Note: the PDK is modified. The flow below ran on IHP SG13G2 with a modified .lib file, in which the cells' delays, pin capacitances and power were randomly rescaled. The results are therefore not those of the original IHP SG13G2. The other PDK files (.lef, .gds, wire RC) are unchanged.

`config.mk`:
```
export PLATFORM = ihp-sg13g2
export DESIGN_NAME = popcount_match
export DESIGN_NICKNAME = d
export VERILOG_FILES = /design/src/rtl/popcount_match.sv
export SDC_FILE = /design/constraint.sdc
export NUM_CORES = 1
export LEC_CHECK = 0
export BUFFER_PORTS_ARGS = -buffer_cell sg13g2_buf_2
export CAP_MARGIN = 20
export CORE_UTILIZATION = 35
export DETAILED_ROUTE_END_ITERATION = 16
export GPL_TIMING_DRIVEN = 0
export LIB_FILES = /design/modified/sg13g2_stdcell_typ_1p20V_25C.lib
export PLACE_DENSITY_LB_ADDON = 0.2
export SLEW_MARGIN = 20
export SYNTH_ARGS = -nofsm -noshare
export SYNTH_HDL_FRONTEND = slang
export SYNTH_SLANG_ARGS = --single-unit
```
`constraint.sdc`:
```
create_clock -name clk -period 1.8 [get_ports clk]
set_input_delay 0.36 -clock clk [delete_from_list [all_inputs] [get_ports clk]]
set_output_delay 0.36 -clock clk [all_outputs]
set_load 0.02 [all_outputs]
```
`src/rtl/popcount_match.sv`:
```
// Two-stage popcount-and-compare pipeline with valid/ready handshakes on both
// sides and a saturating count of delivered matches.
module popcount_match #(
   parameter int WIDTH = 8,
   parameter int CNT_W = $clog2(WIDTH + 1),
   parameter int TOT_W = 16
) (
   input  logic             clk,
   input  logic             rst,
   input  logic             in_valid,
   output logic             in_ready,
   input  logic [WIDTH-1:0] in_data,
   input  logic [CNT_W-1:0] target,
   input  logic [1:0]       mode,
   output logic             out_valid,
   input  logic             out_ready,
   output logic [CNT_W-1:0] out_count,
   output logic             out_match,
   input  logic             clr_total,
   output logic [TOT_W-1:0] match_total,
   output logic             total_sat
);

   localparam logic [TOT_W-1:0] TOT_MAX = {TOT_W{1'b1}};

   logic             r_s1_vld;
   logic [CNT_W-1:0] r_s1_cnt;
   logic [CNT_W-1:0] r_s1_tgt;
   logic [1:0]       r_s1_mode;
   logic             r_s2_vld;
   logic [CNT_W-1:0] r_s2_cnt;
   logic             r_s2_match;
   logic [TOT_W-1:0] r_total;
   logic             r_sat;

   logic [CNT_W-1:0] w_pop;
   logic             w_match;
   logic             w_s2_free;
   logic             w_s2_load;
   logic             w_in_xfer;
   logic             w_out_xfer;

   always_comb begin
      w_pop = '0;
      for (int i = 0; i < WIDTH; i++) w_pop = w_pop + CNT_W'(in_data[i]);
   end

   // Unsigned compare on CNT_W bits; a target above WIDTH falls out naturally.
   always_comb begin
      w_match = 1'b0;
      case (r_s1_mode)
         2'b00:   w_match = (r_s1_cnt == r_s1_tgt);
         2'b01:   w_match = (r_s1_cnt >= r_s1_tgt);
         2'b10:   w_match = (r_s1_cnt <= r_s1_tgt);
         default: w_match = (r_s1_cnt != r_s1_tgt);
      endcase
   end

   assign w_out_xfer = r_s2_vld && out_ready;
   assign w_s2_free  = !r_s2_vld || out_ready;
   assign w_s2_load  = r_s1_vld && w_s2_free;
   assign in_ready   = !r_s1_vld || w_s2_free;
   assign w_in_xfer  = in_valid && in_ready;

   always_ff @(posedge clk) begin
      if (rst) begin
         r_s1_vld  <= 1'b0;
         r_s1_cnt  <= '0;
         r_s1_tgt  <= '0;
         r_s1_mode <= 2'b00;
      end else if (w_in_xfer) begin
         r_s1_vld  <= 1'b1;
         r_s1_cnt  <= w_pop;
         r_s1_tgt  <= target;
         r_s1_mode <= mode;
      end else if (w_s2_load) begin
         r_s1_vld  <= 1'b0;
      end
   end

   always_ff @(posedge clk) begin
      if (rst) begin
         r_s2_vld   <= 1'b0;
         r_s2_cnt   <= '0;
         r_s2_match <= 1'b0;
      end else if (w_s2_load) begin
         r_s2_vld   <= 1'b1;
         r_s2_cnt   <= r_s1_cnt;
         r_s2_match <= w_match;
      end else if (w_out_xfer) begin
         r_s2_vld   <= 1'b0;
      end
   end

   // Clear wins over a same-cycle increment; saturation flag is sticky.
   always_ff @(posedge clk) begin
      if (rst || clr_total) begin
         r_total <= '0;
         r_sat   <= 1'b0;
      end else if (w_out_xfer && r_s2_match) begin
         if (r_total == TOT_MAX) r_sat <= 1'b1;
         else                    r_total <= r_total + 1'b1;
      end
   end

   assign out_valid   = r_s2_vld;
   assign out_count   = r_s2_cnt;
   assign out_match   = r_s2_match;
   assign match_total = r_total;
   assign total_sat   = r_sat;

endmodule
```
`ihp-sg13g2_excerpts/config.mk`:
```
# Some lines of ihp-sg13g2/config.mk
# The design's config.mk overrides what is set with ?=.
export DONT_USE_CELLS += \
sg13g2_lgcp_1 \
sg13g2_sighold \
sg13g2_slgcp_1 \
sg13g2_dfrbp_2
export IO_PLACER_V ?= Metal2
export IO_PLACER_H ?= Metal3
export MIN_ROUTING_LAYER    ?= Metal2
export MAX_ROUTING_LAYER    ?= Metal5
```
`ihp-sg13g2_excerpts/tech.lef`:
```
# Some lines of ihp-sg13g2/lef/sg13g2_tech.lef
LAYER Metal2
  TYPE ROUTING ;
  DIRECTION VERTICAL ;
  PITCH 0.48 ;
  WIDTH 0.20 ;
END Metal2
LAYER Metal3
  TYPE ROUTING ;
  DIRECTION HORIZONTAL ;
  PITCH 0.42 ;
  WIDTH 0.20 ;
END Metal3
LAYER Metal4
  TYPE ROUTING ;
  DIRECTION VERTICAL ;
  PITCH 0.48 ;
  WIDTH 0.20 ;
END Metal4
LAYER Metal5
  TYPE ROUTING ;
  DIRECTION HORIZONTAL ;
  PITCH 0.42 ;
  WIDTH 0.20 ;
END Metal5
# Some lines of ihp-sg13g2/lef/sg13g2_stdcell.lef
SITE CoreSite
  CLASS CORE ;
  SIZE 0.48 BY 3.78 ;
END CoreSite
```
`ihp-sg13g2_excerpts/setRC.tcl`:
```
# Some lines of ihp-sg13g2/setRC.tcl
# kohm/um and pF/um, for estimates until the routed wires are extracted.
set_layer_rc -layer Metal2 -resistance 2.53519E-03 -capacitance 1.69121E-04
set_layer_rc -layer Metal3 -resistance 1.54329E-03 -capacitance 1.82832E-04
set_layer_rc -layer Metal4 -resistance 6.31424E-04 -capacitance 1.66454E-04
set_layer_rc -layer Metal5 -resistance 6.84051E-04 -capacitance 8.57431E-05
set_wire_rc -signal -resistance 2.07259E-03 -capacitance 1.73072E-04
set_wire_rc -clock -resistance 2.48603E-03 -capacitance 1.44812E-04
```
`ihp-sg13g2_excerpts/modified/cells.lib`:
```
/* Modified .lib (not the original IHP SG13G2 values) */
/* An excerpt, not the whole library; the values are the modified ones that the flow read. Cells:
   for some kinds of gate, the type with the most total area after synthesis of run 1. Some cells of
   the worst setup path after layout of run 1 are included. Some of that path's arcs have their
   delay table, with only the index points near the path's slews and loads. Further tables are
   examples, with their first few index points only. Everything else is left out. */
/* /design/modified/sg13g2_stdcell_typ_1p20V_25C.lib (modified) */
library (sg13g2_stdcell_typ_1p20V_25C) {
  delay_model : table_lookup;
  capacitive_load_unit (1,pf);
  leakage_power_unit : "1pW";
  time_unit : "1ns";
  voltage_unit : "1V";
  nom_voltage : 1.2;
  power_lut_template (POWER_7x7ds1) {
    variable_1 : input_transition_time;
    variable_2 : total_output_net_capacitance;
  }
  lu_table_template (TIMING_DELAY_7x7ds1) {
    variable_1 : input_net_transition;
    variable_2 : total_output_net_capacitance;
  }
  power_lut_template (passive_POWER_7x1ds1) {
    variable_1 : input_transition_time;
  }
  cell (sg13g2_a21oi_1) {
    area : 9.072;
    cell_leakage_power : 111.043;
    pin (Y) {
      direction : "output";
      function : "!((A1*A2)+B1)";
      timing () {
        related_pin : "A1";
        timing_sense : negative_unate;
        timing_type : combinational;
        cell_rise (TIMING_DELAY_7x7ds1) {
          index_1 ("0.0186, 0.0966");
          index_2 ("0.001, 0.0234, 0.039");
          values ( \
            "0.0436265, 0.166194, 0.249924", \
            "0.0675625, 0.196381, 0.280506" \
          );
        }
      }
      internal_power () {
        related_pin : "B1";
        rise_power (POWER_7x7ds1) {
          index_1 ("0.0186, 0.0966, 0.174");
          index_2 ("0.001, 0.0234");
          values ( \
            "0.00257959, 0.00309428", \
            "0.00251122, 0.00280801", \
            "0.00268836, 0.00271996" \
          );
        }
      }
    }
    pin (A1) {
      direction : "input";
      capacitance : 0.00283308;
      rise_capacitance : 0.00280676;
      fall_capacitance : 0.0028594;
    }
    pin (A2) {
      direction : "input";
      capacitance : 0.00286652;
      rise_capacitance : 0.00291007;
      fall_capacitance : 0.00282297;
    }
    pin (B1) {
      direction : "input";
      capacitance : 0.00270559;
      rise_capacitance : 0.00277187;
      fall_capacitance : 0.00263932;
    }
  }
  cell (sg13g2_and3_1) {
    area : 12.7008;
    cell_leakage_power : 208.26;
    pin (X) {
      direction : "output";
      function : "(A*B*C)";
      timing () {
        related_pin : "A";
        timing_sense : positive_unate;
        timing_type : combinational;
        cell_rise (TIMING_DELAY_7x7ds1) {
          index_1 ("0.0186, 0.0966, 0.174");
          index_2 ("0.001, 0.0234");
          values ( \
            "0.0925974, 0.170473", \
            "0.125351, 0.203753", \
            "0.149194, 0.229177" \
          );
        }
      }
    }
    pin (A) {
      direction : "input";
      capacitance : 0.00286536;
      rise_capacitance : 0.00285732;
      fall_capacitance : 0.0028734;
    }
    pin (B) {
      direction : "input";
      capacitance : 0.00284128;
      rise_capacitance : 0.00288888;
      fall_capacitance : 0.00279369;
    }
    pin (C) {
      direction : "input";
      capacitance : 0.0028504;
      rise_capacitance : 0.00291157;
      fall_capacitance : 0.00278924;
    }
  }
  cell (sg13g2_buf_1) {
    area : 7.2576;
    pin (X) {
      direction : "output";
      function : "A";
      timing () {
        related_pin : "A";
        timing_sense : positive_unate;
        timing_type : combinational;
        cell_rise (TIMING_DELAY_7x7ds1) {
          index_1 ("0.0186, 0.0966");
          index_2 ("0.039, 0.0648, 0.108");
          values ( \
            "0.239925, 0.348537, 0.529963", \
            "0.291241, 0.399682, 0.581386" \
          );
        }
      }
    }
    pin (A) {
      direction : "input";
      capacitance : 0.00242183;
      rise_capacitance : 0.00245322;
      fall_capacitance : 0.00239043;
    }
  }
  cell (sg13g2_buf_2) {
    area : 9.072;
    cell_leakage_power : 132.528;
    pin (X) {
      direction : "output";
      function : "A";
      timing () {
        related_pin : "A";
        timing_sense : positive_unate;
        timing_type : combinational;
        cell_rise (TIMING_DELAY_7x7ds1) {
          index_1 ("0.0186, 0.0966, 0.174, 0.3294");
          index_2 ("0.001, 0.0468, 0.078");
          values ( \
            "0.0846631, 0.190565, 0.25665", \
            "0.141198, 0.248732, 0.314744", \
            "0.177777, 0.287548, 0.353662", \
            "0.230716, 0.346873, 0.41191" \
          );
        }
      }
    }
    pin (A) {
      direction : "input";
      capacitance : 0.00280261;
      rise_capacitance : 0.00284941;
      fall_capacitance : 0.00275581;
    }
  }
  cell (sg13g2_dfrbpq_1) {
    area : 48.9888;
    cell_leakage_power : 735.143;
    pin (Q) {
      direction : "output";
      function : "IQ";
      timing () {
        related_pin : "CLK";
        timing_sense : non_unate;
        timing_type : rising_edge;
        cell_rise (TIMING_DELAY_7x7ds1) {
          index_1 ("0.0186, 0.0966");
          index_2 ("0.001, 0.0234, 0.039");
          values ( \
            "0.168817, 0.23928, 0.286062", \
            "0.209394, 0.280478, 0.327385" \
          );
        }
      }
    }
    pin (CLK) {
      direction : "input";
      capacitance : 0.00340671;
      rise_capacitance : 0.0036523;
      fall_capacitance : 0.00312018;
      internal_power () {
        rise_power (passive_POWER_7x1ds1) {
          index_1 ("0.0186, 0.0966");
          values ( \
            "0.00806416, 0.00778216" \
          );
        }
      }
    }
    pin (D) {
      direction : "input";
      capacitance : 0.00174613;
      rise_capacitance : 0.00173372;
      fall_capacitance : 0.00175856;
    }
    pin (RESET_B) {
      direction : "input";
      capacitance : 0.00625659;
      rise_capacitance : 0.00626881;
      fall_capacitance : 0.00624641;
    }
    ff (IQ,IQN) {
      clear : "RESET_B'";
      clocked_on : "CLK";
      next_state : "D";
    }
  }
  cell (sg13g2_inv_1) {
    area : 5.4432;
    cell_leakage_power : 88.8345;
    pin (Y) {
      direction : "output";
      function : "!(A)";
      timing () {
        related_pin : "A";
        timing_sense : negative_unate;
        timing_type : combinational;
        cell_rise (TIMING_DELAY_7x7ds1) {
          index_1 ("0.0186, 0.0966");
          index_2 ("0.001, 0.0234, 0.039");
          values ( \
            "0.0252946, 0.104423, 0.157609", \
            "0.0489951, 0.156676, 0.211981" \
          );
        }
      }
    }
    pin (A) {
      direction : "input";
      capacitance : 0.00335492;
      rise_capacitance : 0.00341546;
      fall_capacitance : 0.00329438;
    }
  }
  cell (sg13g2_mux2_1) {
    area : 18.144;
    cell_leakage_power : 317.777;
    pin (X) {
      direction : "output";
      function : "(!S*A0)+(S*A1)";
      timing () {
        related_pin : "A0";
        timing_sense : positive_unate;
        timing_type : combinational;
        cell_rise (TIMING_DELAY_7x7ds1) {
          index_1 ("0.0186, 0.0966, 0.174");
          index_2 ("0.001, 0.0234, 0.039");
          values ( \
            "0.0855388, 0.162, 0.210062", \
            "0.12399, 0.200812, 0.248977", \
            "0.150155, 0.227944, 0.276265" \
          );
        }
      }
    }
    pin (A0) {
      direction : "input";
      capacitance : 0.00280836;
      rise_capacitance : 0.00285124;
      fall_capacitance : 0.00276546;
    }
    pin (A1) {
      direction : "input";
      capacitance : 0.00291346;
      rise_capacitance : 0.00295617;
      fall_capacitance : 0.00287074;
    }
    pin (S) {
      direction : "input";
      capacitance : 0.00510081;
      rise_capacitance : 0.00514756;
      fall_capacitance : 0.00505407;
    }
  }
  cell (sg13g2_nand2_1) {
    area : 7.2576;
    cell_leakage_power : 91.8075;
    pin (Y) {
      direction : "output";
      function : "!(A*B)";
      timing () {
        related_pin : "A";
        timing_sense : negative_unate;
        timing_type : combinational;
        cell_rise (TIMING_DELAY_7x7ds1) {
          index_1 ("0.0186, 0.0966, 0.174");
          index_2 ("0.001, 0.0234, 0.039");
          values ( \
            "0.0247626, 0.0946777, 0.141805", \
            "0.0476391, 0.141169, 0.189977", \
            "0.0590554, 0.178006, 0.232643" \
          );
        }
      }
      internal_power () {
        related_pin : "B";
        rise_power (POWER_7x7ds1) {
          index_1 ("0.0186, 0.0966");
          index_2 ("0.001, 0.0234, 0.039");
          values ( \
            "0.00226342, 0.00243461, 0.00240597", \
            "0.00208641, 0.00227666, 0.00228269" \
          );
        }
      }
    }
    pin (A) {
      direction : "input";
      capacitance : 0.00392486;
      rise_capacitance : 0.00398159;
      fall_capacitance : 0.00386814;
    }
    pin (B) {
      direction : "input";
      capacitance : 0.00405024;
      rise_capacitance : 0.0042106;
      fall_capacitance : 0.00388987;
    }
  }
  cell (sg13g2_nor2_1) {
    area : 7.2576;
    cell_leakage_power : 126.873;
    pin (Y) {
      direction : "output";
      function : "!(A+B)";
      timing () {
        related_pin : "A";
        timing_sense : negative_unate;
        timing_type : combinational;
        cell_fall (TIMING_DELAY_7x7ds1) {
          index_1 ("0.174, 0.3294, 0.6408");
          index_2 ("0.001, 0.0234, 0.039");
          values ( \
            "0.0705037, 0.168164, 0.214174", \
            "0.0918922, 0.224773, 0.283362", \
            "0.120762, 0.308018, 0.387715" \
          );
        }
      }
    }
    pin (A) {
      direction : "input";
      capacitance : 0.00367922;
      rise_capacitance : 0.00364474;
      fall_capacitance : 0.00371371;
    }
    pin (B) {
      direction : "input";
      capacitance : 0.00353206;
      rise_capacitance : 0.00362125;
      fall_capacitance : 0.00344286;
    }
  }
  cell (sg13g2_o21ai_1) {
    area : 9.072;
    cell_leakage_power : 140.57;
    pin (Y) {
      direction : "output";
      function : "!((A1+A2)*B1)";
      timing () {
        related_pin : "A1";
        timing_sense : negative_unate;
        timing_type : combinational;
        cell_rise (TIMING_DELAY_7x7ds1) {
          index_1 ("0.0186, 0.0966");
          index_2 ("0.001, 0.0234, 0.039");
          values ( \
            "0.0855571, 0.286243, 0.42366", \
            "0.122046, 0.327721, 0.4655" \
          );
        }
      }
    }
    pin (A1) {
      direction : "input";
      capacitance : 0.0047876;
      rise_capacitance : 0.00491914;
      fall_capacitance : 0.00465607;
    }
    pin (A2) {
      direction : "input";
      capacitance : 0.00474365;
      rise_capacitance : 0.00500911;
      fall_capacitance : 0.0044782;
    }
    pin (B1) {
      direction : "input";
      capacitance : 0.00455767;
      rise_capacitance : 0.00468546;
      fall_capacitance : 0.00442989;
    }
  }
  cell (sg13g2_or2_1) {
    area : 9.072;
    pin (X) {
      direction : "output";
      function : "(A+B)";
      timing () {
        related_pin : "A";
        timing_sense : positive_unate;
        timing_type : combinational;
        cell_rise (TIMING_DELAY_7x7ds1) {
          index_1 ("0.0966, 0.174, 0.3294, 0.6408");
          index_2 ("0.001, 0.0234");
          values ( \
            "0.0841774, 0.144025", \
            "0.105747, 0.166378", \
            "0.136969, 0.199306", \
            "0.178863, 0.24806" \
          );
        }
      }
    }
    pin (A) {
      direction : "input";
      capacitance : 0.00311063;
      rise_capacitance : 0.00309872;
      fall_capacitance : 0.00312252;
    }
    pin (B) {
      direction : "input";
      capacitance : 0.00289437;
      rise_capacitance : 0.00295969;
      fall_capacitance : 0.00282904;
    }
  }
  cell (sg13g2_or3_1) {
    area : 12.7008;
    cell_leakage_power : 110.95;
    pin (X) {
      direction : "output";
      function : "(A+B+C)";
    }
    pin (A) {
      direction : "input";
      capacitance : 0.00326873;
      rise_capacitance : 0.00328206;
      fall_capacitance : 0.00325541;
    }
    pin (B) {
      direction : "input";
      capacitance : 0.00318481;
      rise_capacitance : 0.00323112;
      fall_capacitance : 0.00313851;
    }
    pin (C) {
      direction : "input";
      capacitance : 0.00302788;
      rise_capacitance : 0.00314923;
      fall_capacitance : 0.00290654;
    }
  }
  cell (sg13g2_tiehi) {
    area : 7.2576;
    cell_leakage_power : 88.2605;
    pin (L_HI) {
      direction : "output";
      function : "1";
    }
  }
  cell (sg13g2_xor2_1) {
    area : 14.5152;
    cell_leakage_power : 197.754;
    pin (X) {
      direction : "output";
      function : "(A^B)";
      timing () {
        related_pin : "A";
        timing_sense : non_unate;
        timing_type : combinational;
        cell_rise (TIMING_DELAY_7x7ds1) {
          index_1 ("0.0186, 0.0966, 0.174");
          index_2 ("0.001, 0.0234, 0.039");
          values ( \
            "0.0528536, 0.1716, 0.25293", \
            "0.0786056, 0.20139, 0.282984", \
            "0.094365, 0.226467, 0.308744" \
          );
        }
      }
    }
    pin (A) {
      direction : "input";
      capacitance : 0.00597508;
      rise_capacitance : 0.0060462;
      fall_capacitance : 0.00590396;
    }
    pin (B) {
      direction : "input";
      capacitance : 0.00534103;
      rise_capacitance : 0.00542544;
      fall_capacitance : 0.00525663;
    }
  }
}
```
# results with the modified .lib
# Cells and area after synthesis of run 1, for the excerpt's cell types

Instances and area:

| library cell                  | count | area (µm²) |
|---|---|---|
| dfrbpq_1                      | 34    | 1665.6 |
| nand2_1                       | 38    | 275.8 |
| a21oi_1                       | 23    | 208.7 |
| nor2_1                        | 27    | 196.0 |
| xor2_1                        | 12    | 174.2 |
| inv_1                         | 13    | 70.8 |
| and3_1                        | 3     | 38.1 |
| or3_1                         | 3     | 38.1 |
| or2_1                         | 4     | 36.3 |
| buf_2                         | 3     | 27.2 |
| o21ai_1                       | 3     | 27.2 |
| buf_1                         | 3     | 21.8 |
| mux2_1                        | 1     | 18.1 |
| tiehi                         | 1     | 7.3 |
| types not in the excerpt (16) | 54    | 631.4 |
| total                         | 222   | 3436.5 |

# Cell delays on the worst setup path of the routed design of run 1

Loads are pin plus wire capacitance. Wire resistance can move a delay away from a plain table lookup.

Kind: input -> register
Input arrival: 0.3600 ns

Arc by arc:

| library cell | timing arc | edges      | input wire delay (ns) | input slew (ns) | output load (pF) | cell delay (ns) |
|---|---|---|---|---|---|---|
| buf_2        | A->X       | rise->rise | 0.0001                | 0.0002          | 0.0156           | 0.1048 |
| buf_1        | A->X       | rise->rise | 0.0002                | 0.0624          | 0.0404           | 0.2741 |
| or2_1        | A->X       | rise->rise | 0.0007                | 0.2561          | 0.0031           | 0.1280 |
| buf_1        | A->X       | rise->rise | 0.0000                | 0.0285          | 0.0439           | 0.2664 |
| buf_2        | A->X       | rise->rise | 0.0006                | 0.2771          | 0.0160           | 0.2501 |
| buf_1        | A->X       | rise->rise | 0.0002                | 0.0779          | 0.0408           | 0.2864 |
| nor2_1       | A->Y       | rise->fall | 0.0002                | 0.2588          | 0.0030           | 0.0924 |

Data arrival time: 1.7643 ns
Required time: 2.0355 ns
Path slack: 0.2712 ns

# results with the modified .lib
==> summary.json, run 1 <==
{
  "outcome": {
    "run_status": "complete, no violations"
  },
  "floorplan": {
    "starting_density_of_the_core_pct": 37.0,
    "tap-cell-count": 0,
    "boundaryPins": 43,
    "area_inside_the_core_boundary_um2": 9300,
    "die-height_um": 134,
    "die_w_um": 134,
    "num_rows": 25,
    "die_area_um2": 18000
  },
  "drt": {
    "post_drt_via_cell_ratio": 5.11,
    "first_iter_violations": 45,
    "ant_nets": 0,
    "detail_route.wirelength_um": 5800,
    "drt-wirelength-per-cell_um": 18.4,
    "via_count": 1611,
    "remaining_drc_errors": 0,
    "detail_route.first_pass.iterations": 4
  },
  "sta": {
    "finalCriticalPeriod_ns": 1.53,
    "drv_fanout": 0,
    "report.final.setup_viol": 0,
    "timing.final.max_slew_violations": 0,
    "min_period_over_period_pct": 84.9,
    "max_freq_ghz": 0.654,
    "rsz0062_at_grt": "no",
    "hold_violations": 0,
    "slew-limit-headroom_pct": 86.1,
    "setup_tns_ns": 0,
    "tightest_slew_ns": 0.349,
    "timing.clock.skew_ns": 0.00503
  },
  "pwr": {
    "power_frac_comb_pct": 11.7,
    "peakVddDrop_uv": 3170,
    "total_switching_power_w": 0.000303,
    "sequentialPowerShare_pct": 56.0,
    "clock_power_share_pct": 32.4,
    "cell_leakage_power_nw": 484,
    "finalPower_w": 0.00138,
    "powerDensity_nw_per_um2": 325,
    "power.switching_fraction_pct": 21.9,
    "cellInternalPower_w": 0.00108
  },
  "grt": {
    "grt_overflow_total": 0,
    "grt_antenna_before_repair": 0,
    "grtUsageTotal_pct": 4.78,
    "grt_first_pass_wirelength_um": 9500,
    "maximum_number_of_pins_on_one_net_before_global_route_repair": 9,
    "via_count_of_the_first_global_routing_pass": 1646
  },
  "final_layout": {
    "diodes": 0,
    "fin_cells": 315,
    "drive_gt1_share_pct": 18.4,
    "layout.cell_area.non_filler_um2": 4240,
    "finish.net_count": 330,
    "layout.core_utilization_pct": 45.6,
    "syn2layout_area_growth_pct": 23.4
  },
  "clocking": {
    "cts_hold_buf": 0,
    "clk_pin_slew_worst_paths_ns": 0.07,
    "clockRootBuffer": "buf_4",
    "cts_buffers": 9,
    "clock_tree.buffer_depth": 2,
    "clock_tree_from_tritoncts": "built",
    "worstSkewPairLatency_ns": 0.37,
    "cts_resized": 0,
    "cts_setup_buffers": 0,
    "h-tree-depth": 3,
    "cts_sinks": 34
  },
  "place": {
    "port_buffers": 41,
    "post_dp_cell_area_um2": 4080,
    "placedCellCount": 300,
    "dp_hpwl_um": 4690,
    "gp_congestion": 0.484
  },
  "synth": {
    "synth_cells": 222,
    "synthDistinctLibCells": 30,
    "synth_area_per_cell_um2": 15.5,
    "synth_top_cells_by_count": "nand2_1 (38), dfrbpq_1 (34), nor2_1 (27)",
    "synth_top_cells_by_area": "dfrbpq_1 (48%), nand2_1 (8.0%), a21oi_1 (6.1%)",
    "synth_warnings": 1,
    "post_synth_instance_area_um2": 3440,
    "post-synth-top-area-cell": "dfrbpq_1",
    "netlist.area_leader.share_pct": 48.5,
    "synth.most_common_cell": "nand2_1",
    "synth_seq_area_share_pct": 48.5,
    "dominantRegCellSynth": "dfrbpq_1",
    "yosys_register_bits": 34
  },
  "setup_path": {
    "worst_r2r_path_depth": 7,
    "regToRegEndpoint": "match_total[3]",
    "crit_fanout": 8,
    "worst-r2r-setup-slack_ns": 0.32,
    "crit_path_frequent_cell": "buf_1",
    "worstPathArrival_ns": 1.76,
    "setup.worst_path.end_class": "register",
    "crit_type": "input port to register",
    "worstReg2RegStart": "match_total[12]",
    "critical_path_launch_point": "rst",
    "required_ns": 2.04,
    "cpMaxStageDelayCell": "buf_1",
    "timing.critical_path.cells": "buf_2, buf_1, or2_1, buf_1, buf_2, buf_1, nor2_1",
    "worstSetupStartpointType": "input port",
    "critical_path.max_stage_delay_ns": 0.29
  },
  "min_path": {
    "class_of_the_tightest_hold_or_removal_check": "input port to register",
    "holdPathStages": 2,
    "capture_endpoint_of_the_worst_hold_path": "out_valid",
    "worstHoldStart": "rst"
  },
  "run": {
    "number_of_max_cap_violations": 0
  }
}
final cells by class:
type                    instances  area (µm²)
clock inverters                 6        32.7
plain buffers                   6        49.0
clock buffers                   9         131
repair buffers                 45         401
flip-flops and latches         34        1670
multi-input cells             168        1640
inverters                      13        70.8
tie cells                      34         247
fillers                       584        5060
worst max path at each step:
stage                            endpoint  cells after the start
after detailed placement        total_sat                      7
after CTS                       total_sat                      7
after global routing       match_total[3]                      7
after floorplan           match_total[14]                      7
final                      match_total[2]                      7
after global placement        r_s1_cnt[2]                      8
placed cells by master, fill, tap and decap left out, drive strengths merged:
| cell | Yosys | layout |
|---|---|---|
| a21o | 2 | 2 |
| a21oi | 25 | 25 |
| a221oi | 2 | 2 |
| and2 | 3 | 3 |
| and3 | 4 | 4 |
| and4 | 2 | 2 |
| buf | 6 | 60 |
| dfrbpq | 34 | 34 |
| inv | 13 | 19 |
| mux2 | 1 | 1 |
| nand2 | 38 | 38 |
| nand2b | 5 | 5 |
| nand3 | 8 | 8 |
| nand3b | 3 | 3 |
| nand4 | 3 | 3 |
| nor2 | 27 | 27 |
| nor2b | 4 | 4 |
| nor3 | 3 | 3 |
| nor4 | 5 | 5 |
| o21ai | 3 | 3 |
| or2 | 4 | 4 |
| or3 | 3 | 3 |
| tiehi | 1 | 34 |
| xnor2 | 11 | 11 |
| xor2 | 12 | 12 |
power by group through the flow:
stage / Sequential, W / Combinational (W) / Clock (W)
floorplan: 0.000787 / 0.000111 / 0
global placement: 0.000787 / 0.000155 / 0
detailed placement: 0.000787 / 0.000161 / 0
CTS: 0.000772 / 0.000161 / 0.000462
global route: 0.000773 / 0.000179 / 0.000497
finish: 0.000772 / 0.000161 / 0.000447
sequential cells by signal, indices dropped and copies added (netlist names), 2 cells and up:
register / cells
match_total: 16
out_count: 4
r_s1_cnt: 4
r_s1_tgt: 4
r_s1_mode: 2
critical path: cells and delay by family:
kind	cells	cell delay [ns]
buffers and inverters	5	1.18
and+or+nand+nor	2	0.22
routing by layer:
layer | global-route usage [%] | vias up | routed length [µm]
Metal4 | 0 | 0 | 63
Metal5 | 0 | - | 0
Metal2 | 11.6 | 682 | 3190
Metal1 | - | 915 | -
Metal3 | 7.95 | 14 | 2550
per-stage QoR:
stage          hold WS, ns  worst slack [ns]
3_3_place_gp         0.302             0.170
5_1_grt              0.121             0.154
6_report             0.161             0.271
2_1_floorplan        0.312             0.429
4_1_cts              0.144             0.248
3_5_place_dp         0.297            -0.139
kinds of logic (layout without fill, tap and decap cells):
| family | Yosys count | after routing | synth area share, % |
|---|---|---|---|
| simple gates | 112 | 112 | 28.3 |
| other cells | 1 | 34 | 0.211 |
| xor+xnor | 23 | 23 | 9.71 |
| compound gates | 32 | 32 | 9.29 |
| flops | 34 | 34 | 48.5 |
| buf+inv | 19 | 79 | 3.48 |
| mux | 1 | 1 | 0.528 |
No activity file was read; power rests on OpenSTA's default activity.
==> inputs of run 2 (changes only) <==
==> constraint.sdc (replaced) <==
create_clock -name clk -period 1.2 [get_ports clk]
set_input_delay 0.24 -clock clk [delete_from_list [all_inputs] [get_ports clk]]
set_output_delay 0.24 -clock clk [all_outputs]
set_load 0.02 [all_outputs]
# results with the modified .lib
==> run 2 against run 1 <==
  * The run now ends with setup timing unresolved
  * Largest cell class is now multi-input combinational cells
  * Largest power group unchanged
  * Sequential power increased by 50%
  * Sequential cell count unchanged
  * First-iteration DRC count increased by 20%
==> summary.json, run 2 (synthesized netlist as in run 1, its figures left out) <==
{
  "sta": {
    "setup_tns_ns": -1.17,
    "drv_fanout": 0,
    "finalHoldWorstSlack_ns": 0.0309,
    "rsz0062_at_grt": "yes",
    "min_period_over_period_pct": 110,
    "timing.final.max_slew_violations": 0,
    "finalCriticalPeriod_ns": 1.32,
    "report.final.setup_viol": 16,
    "hold_violations": 0,
    "timing.clock.skew_ns": 0.0113,
    "post-route-worst-setup-slack_ns": -0.122,
    "tightest_slew_ns": 0.283,
    "slew-limit-headroom_pct": 88.7,
    "max_freq_ghz": 0.756
  },
  "setup_path": {
    "required_ns": 1.45,
    "worstPathArrival_ns": 1.58,
    "setup.worst_path.end_class": "register",
    "crit_fanout": 4,
    "worstSetupStartpointType": "register",
    "crit_type": "register to register"
  },
  "clocking": {
    "clk_pin_slew_worst_paths_ns": 0.07,
    "cts_hold_buf": 0,
    "cts_buffers": 9,
    "clock_tree.buffer_depth": 2,
    "cts_sinks": 34,
    "clockRootBuffer": "buf_4",
    "h-tree-depth": 3,
    "clock_tree_from_tritoncts": "built",
    "worstSkewPairLatency_ns": 0.37
  },
  "final_layout": {
    "finish.net_count": 351,
    "layout.core_utilization_pct": 50.3,
    "drive_gt1_share_pct": 28.5,
    "fillCellCount": 558,
    "layout.cells.most_common": "buf_2",
    "diodes": 0,
    "fin_cells": 337,
    "final_cell_mix": "buf_2 (40), tiehi (34), nand2_1 (32)",
    "largest_register_ffs": 16,
    "syn2layout_area_growth_pct": 36.1
  },
  "drt": {
    "via_count": 1609,
    "drt-wirelength-per-cell_um": 19.4,
    "remaining_drc_errors": 0,
    "detail_route.wirelength_um": 6550,
    "detail_route.first_pass.iterations": 4,
    "post_drt_via_cell_ratio": 4.77,
    "first_iter_violations": 54,
    "ant_nets": 0
  },
  "grt": {
    "grt_antenna_before_repair": 0,
    "grt_overflow_total": 0,
    "gr-max-usage-layer": "Metal2",
    "grtUsageTotal_pct": 5.27,
    "maximum_number_of_pins_on_one_net_before_global_route_repair": 9,
    "metal4_track_demand_over_resource_in_global_routing_pct": 0,
    "metal2_usage_pct": 14.2,
    "grt_first_pass_wirelength_um": 10500,
    "via_count_of_the_first_global_routing_pass": 1694,
    "groute.layer.metal3.usage_pct": 7.67
  },
  "outcome": {
    "run_status": "finished, violations left",
    "violations": "setup timing"
  },
  "pwr": {
    "cell_leakage_power_nw": 449,
    "powerDensity_nw_per_um2": 453,
    "peakVddDrop_uv": 3190
  },
  "floorplan": {
    "die_w_um": 134,
    "die_area_um2": 18000,
    "area_inside_the_core_boundary_um2": 9300,
    "tap-cell-count": 0,
    "starting_density_of_the_core_pct": 37.0,
    "num_rows": 25,
    "boundaryPins": 43,
    "die-height_um": 134
  },
  "run": {
    "number_of_max_cap_violations": 0
  },
  "place": {
    "placedCellCount": 300,
    "gp_congestion": 0.479,
    "port_buffers": 41,
    "dp_hpwl_um": 4800
  },
  "min_path": {
    "class_of_the_tightest_hold_or_removal_check": "input port to register"
  }
}
==> run 2: changes by cell type in the layout (fill, tap and decap cells not counted), sizes merged <==
| cell | previous run | this run |
|---|---|---|
| buf | 60 | 82 |
==> run 2: power breakdown <==
part | switching [W] | total, W | internal [W]
logic | 0.000137 | 0.000257 | 0.000121
clock network | 0.000319 | 0.000698 | 0.000379
registers | 0.0000202 | 0.00116 | 0.00114
==> run 2: worst max-delay path, stage by stage, from the launching register on <==
cell and delay [ns]:
dfrbpq_2 0.23, and4_1 0.19, and3_2 0.17, and4_2 0.23, nand3_1 0.16, nor3_2 0.10
a21oi_1 0.05, nor2b_1 0.08
==> run 2: final timing paths <==
path,from,endpoint,slack (ns),cells after the start
max,match_total[0],match_total[14],-0.12,7
min,rst,out_valid,0.03,2
max reg2reg,match_total[0],match_total[14],-0.12,7
min reg2reg,out_count[1],out_count[1],0.33,2
==> run 2: stage by stage <==
| step | setup WS (ns) | area, µm² | total power (W) |
|---|---|---|---|
| 2_1_floorplan | -0.0991 | 3690 | 0.00135 |
| 3_3_place_gp | -0.288 | 4060 | 0.00141 |
| 3_5_place_dp | -0.643 | 4090 | 0.00142 |
| 4_1_cts | -0.111 | 4510 | 0.00214 |
| 5_1_grt | -0.207 | 4680 | 0.00223 |
| 6_report | -0.122 | 4680 | 0.00212 |
==> run 2: layer usage <==
layer   vias to the layer above  share of wire (%)  routed length (µm)
Metal4                        0               0.26                  17
Metal5                        -                  0                   0
Metal1                      957                  -                   -
Metal3                        2                 40                2620
Metal2                      650                 60                3910
==> run 2: timing repair <==
item / CTS / global route
pin swaps: 21 / 12
endpoints found under the setup margin: 28 / 38
gates resized for setup: 22 / 21
setup buffers: 22 / 2
==> run 2: layout make-up <==
| cell class | count | area [µm²] | area share, % |
|---|---|---|---|
| tie cells | 34 | 247 | 5.28 |
| flip-flops and latches | 34 | 1690 | 36.2 |
| multi-input cells | 168 | 1700 | 36.3 |
| plain buffers | 3 | 25.4 | 0.543 |
| repair buffers | 69 | 771 | 16.5 |
| inverters | 13 | 70.8 | 1.51 |
| clock buffers | 10 | 138 | 2.95 |
| clock inverters | 6 | 32.7 | 0.698 |
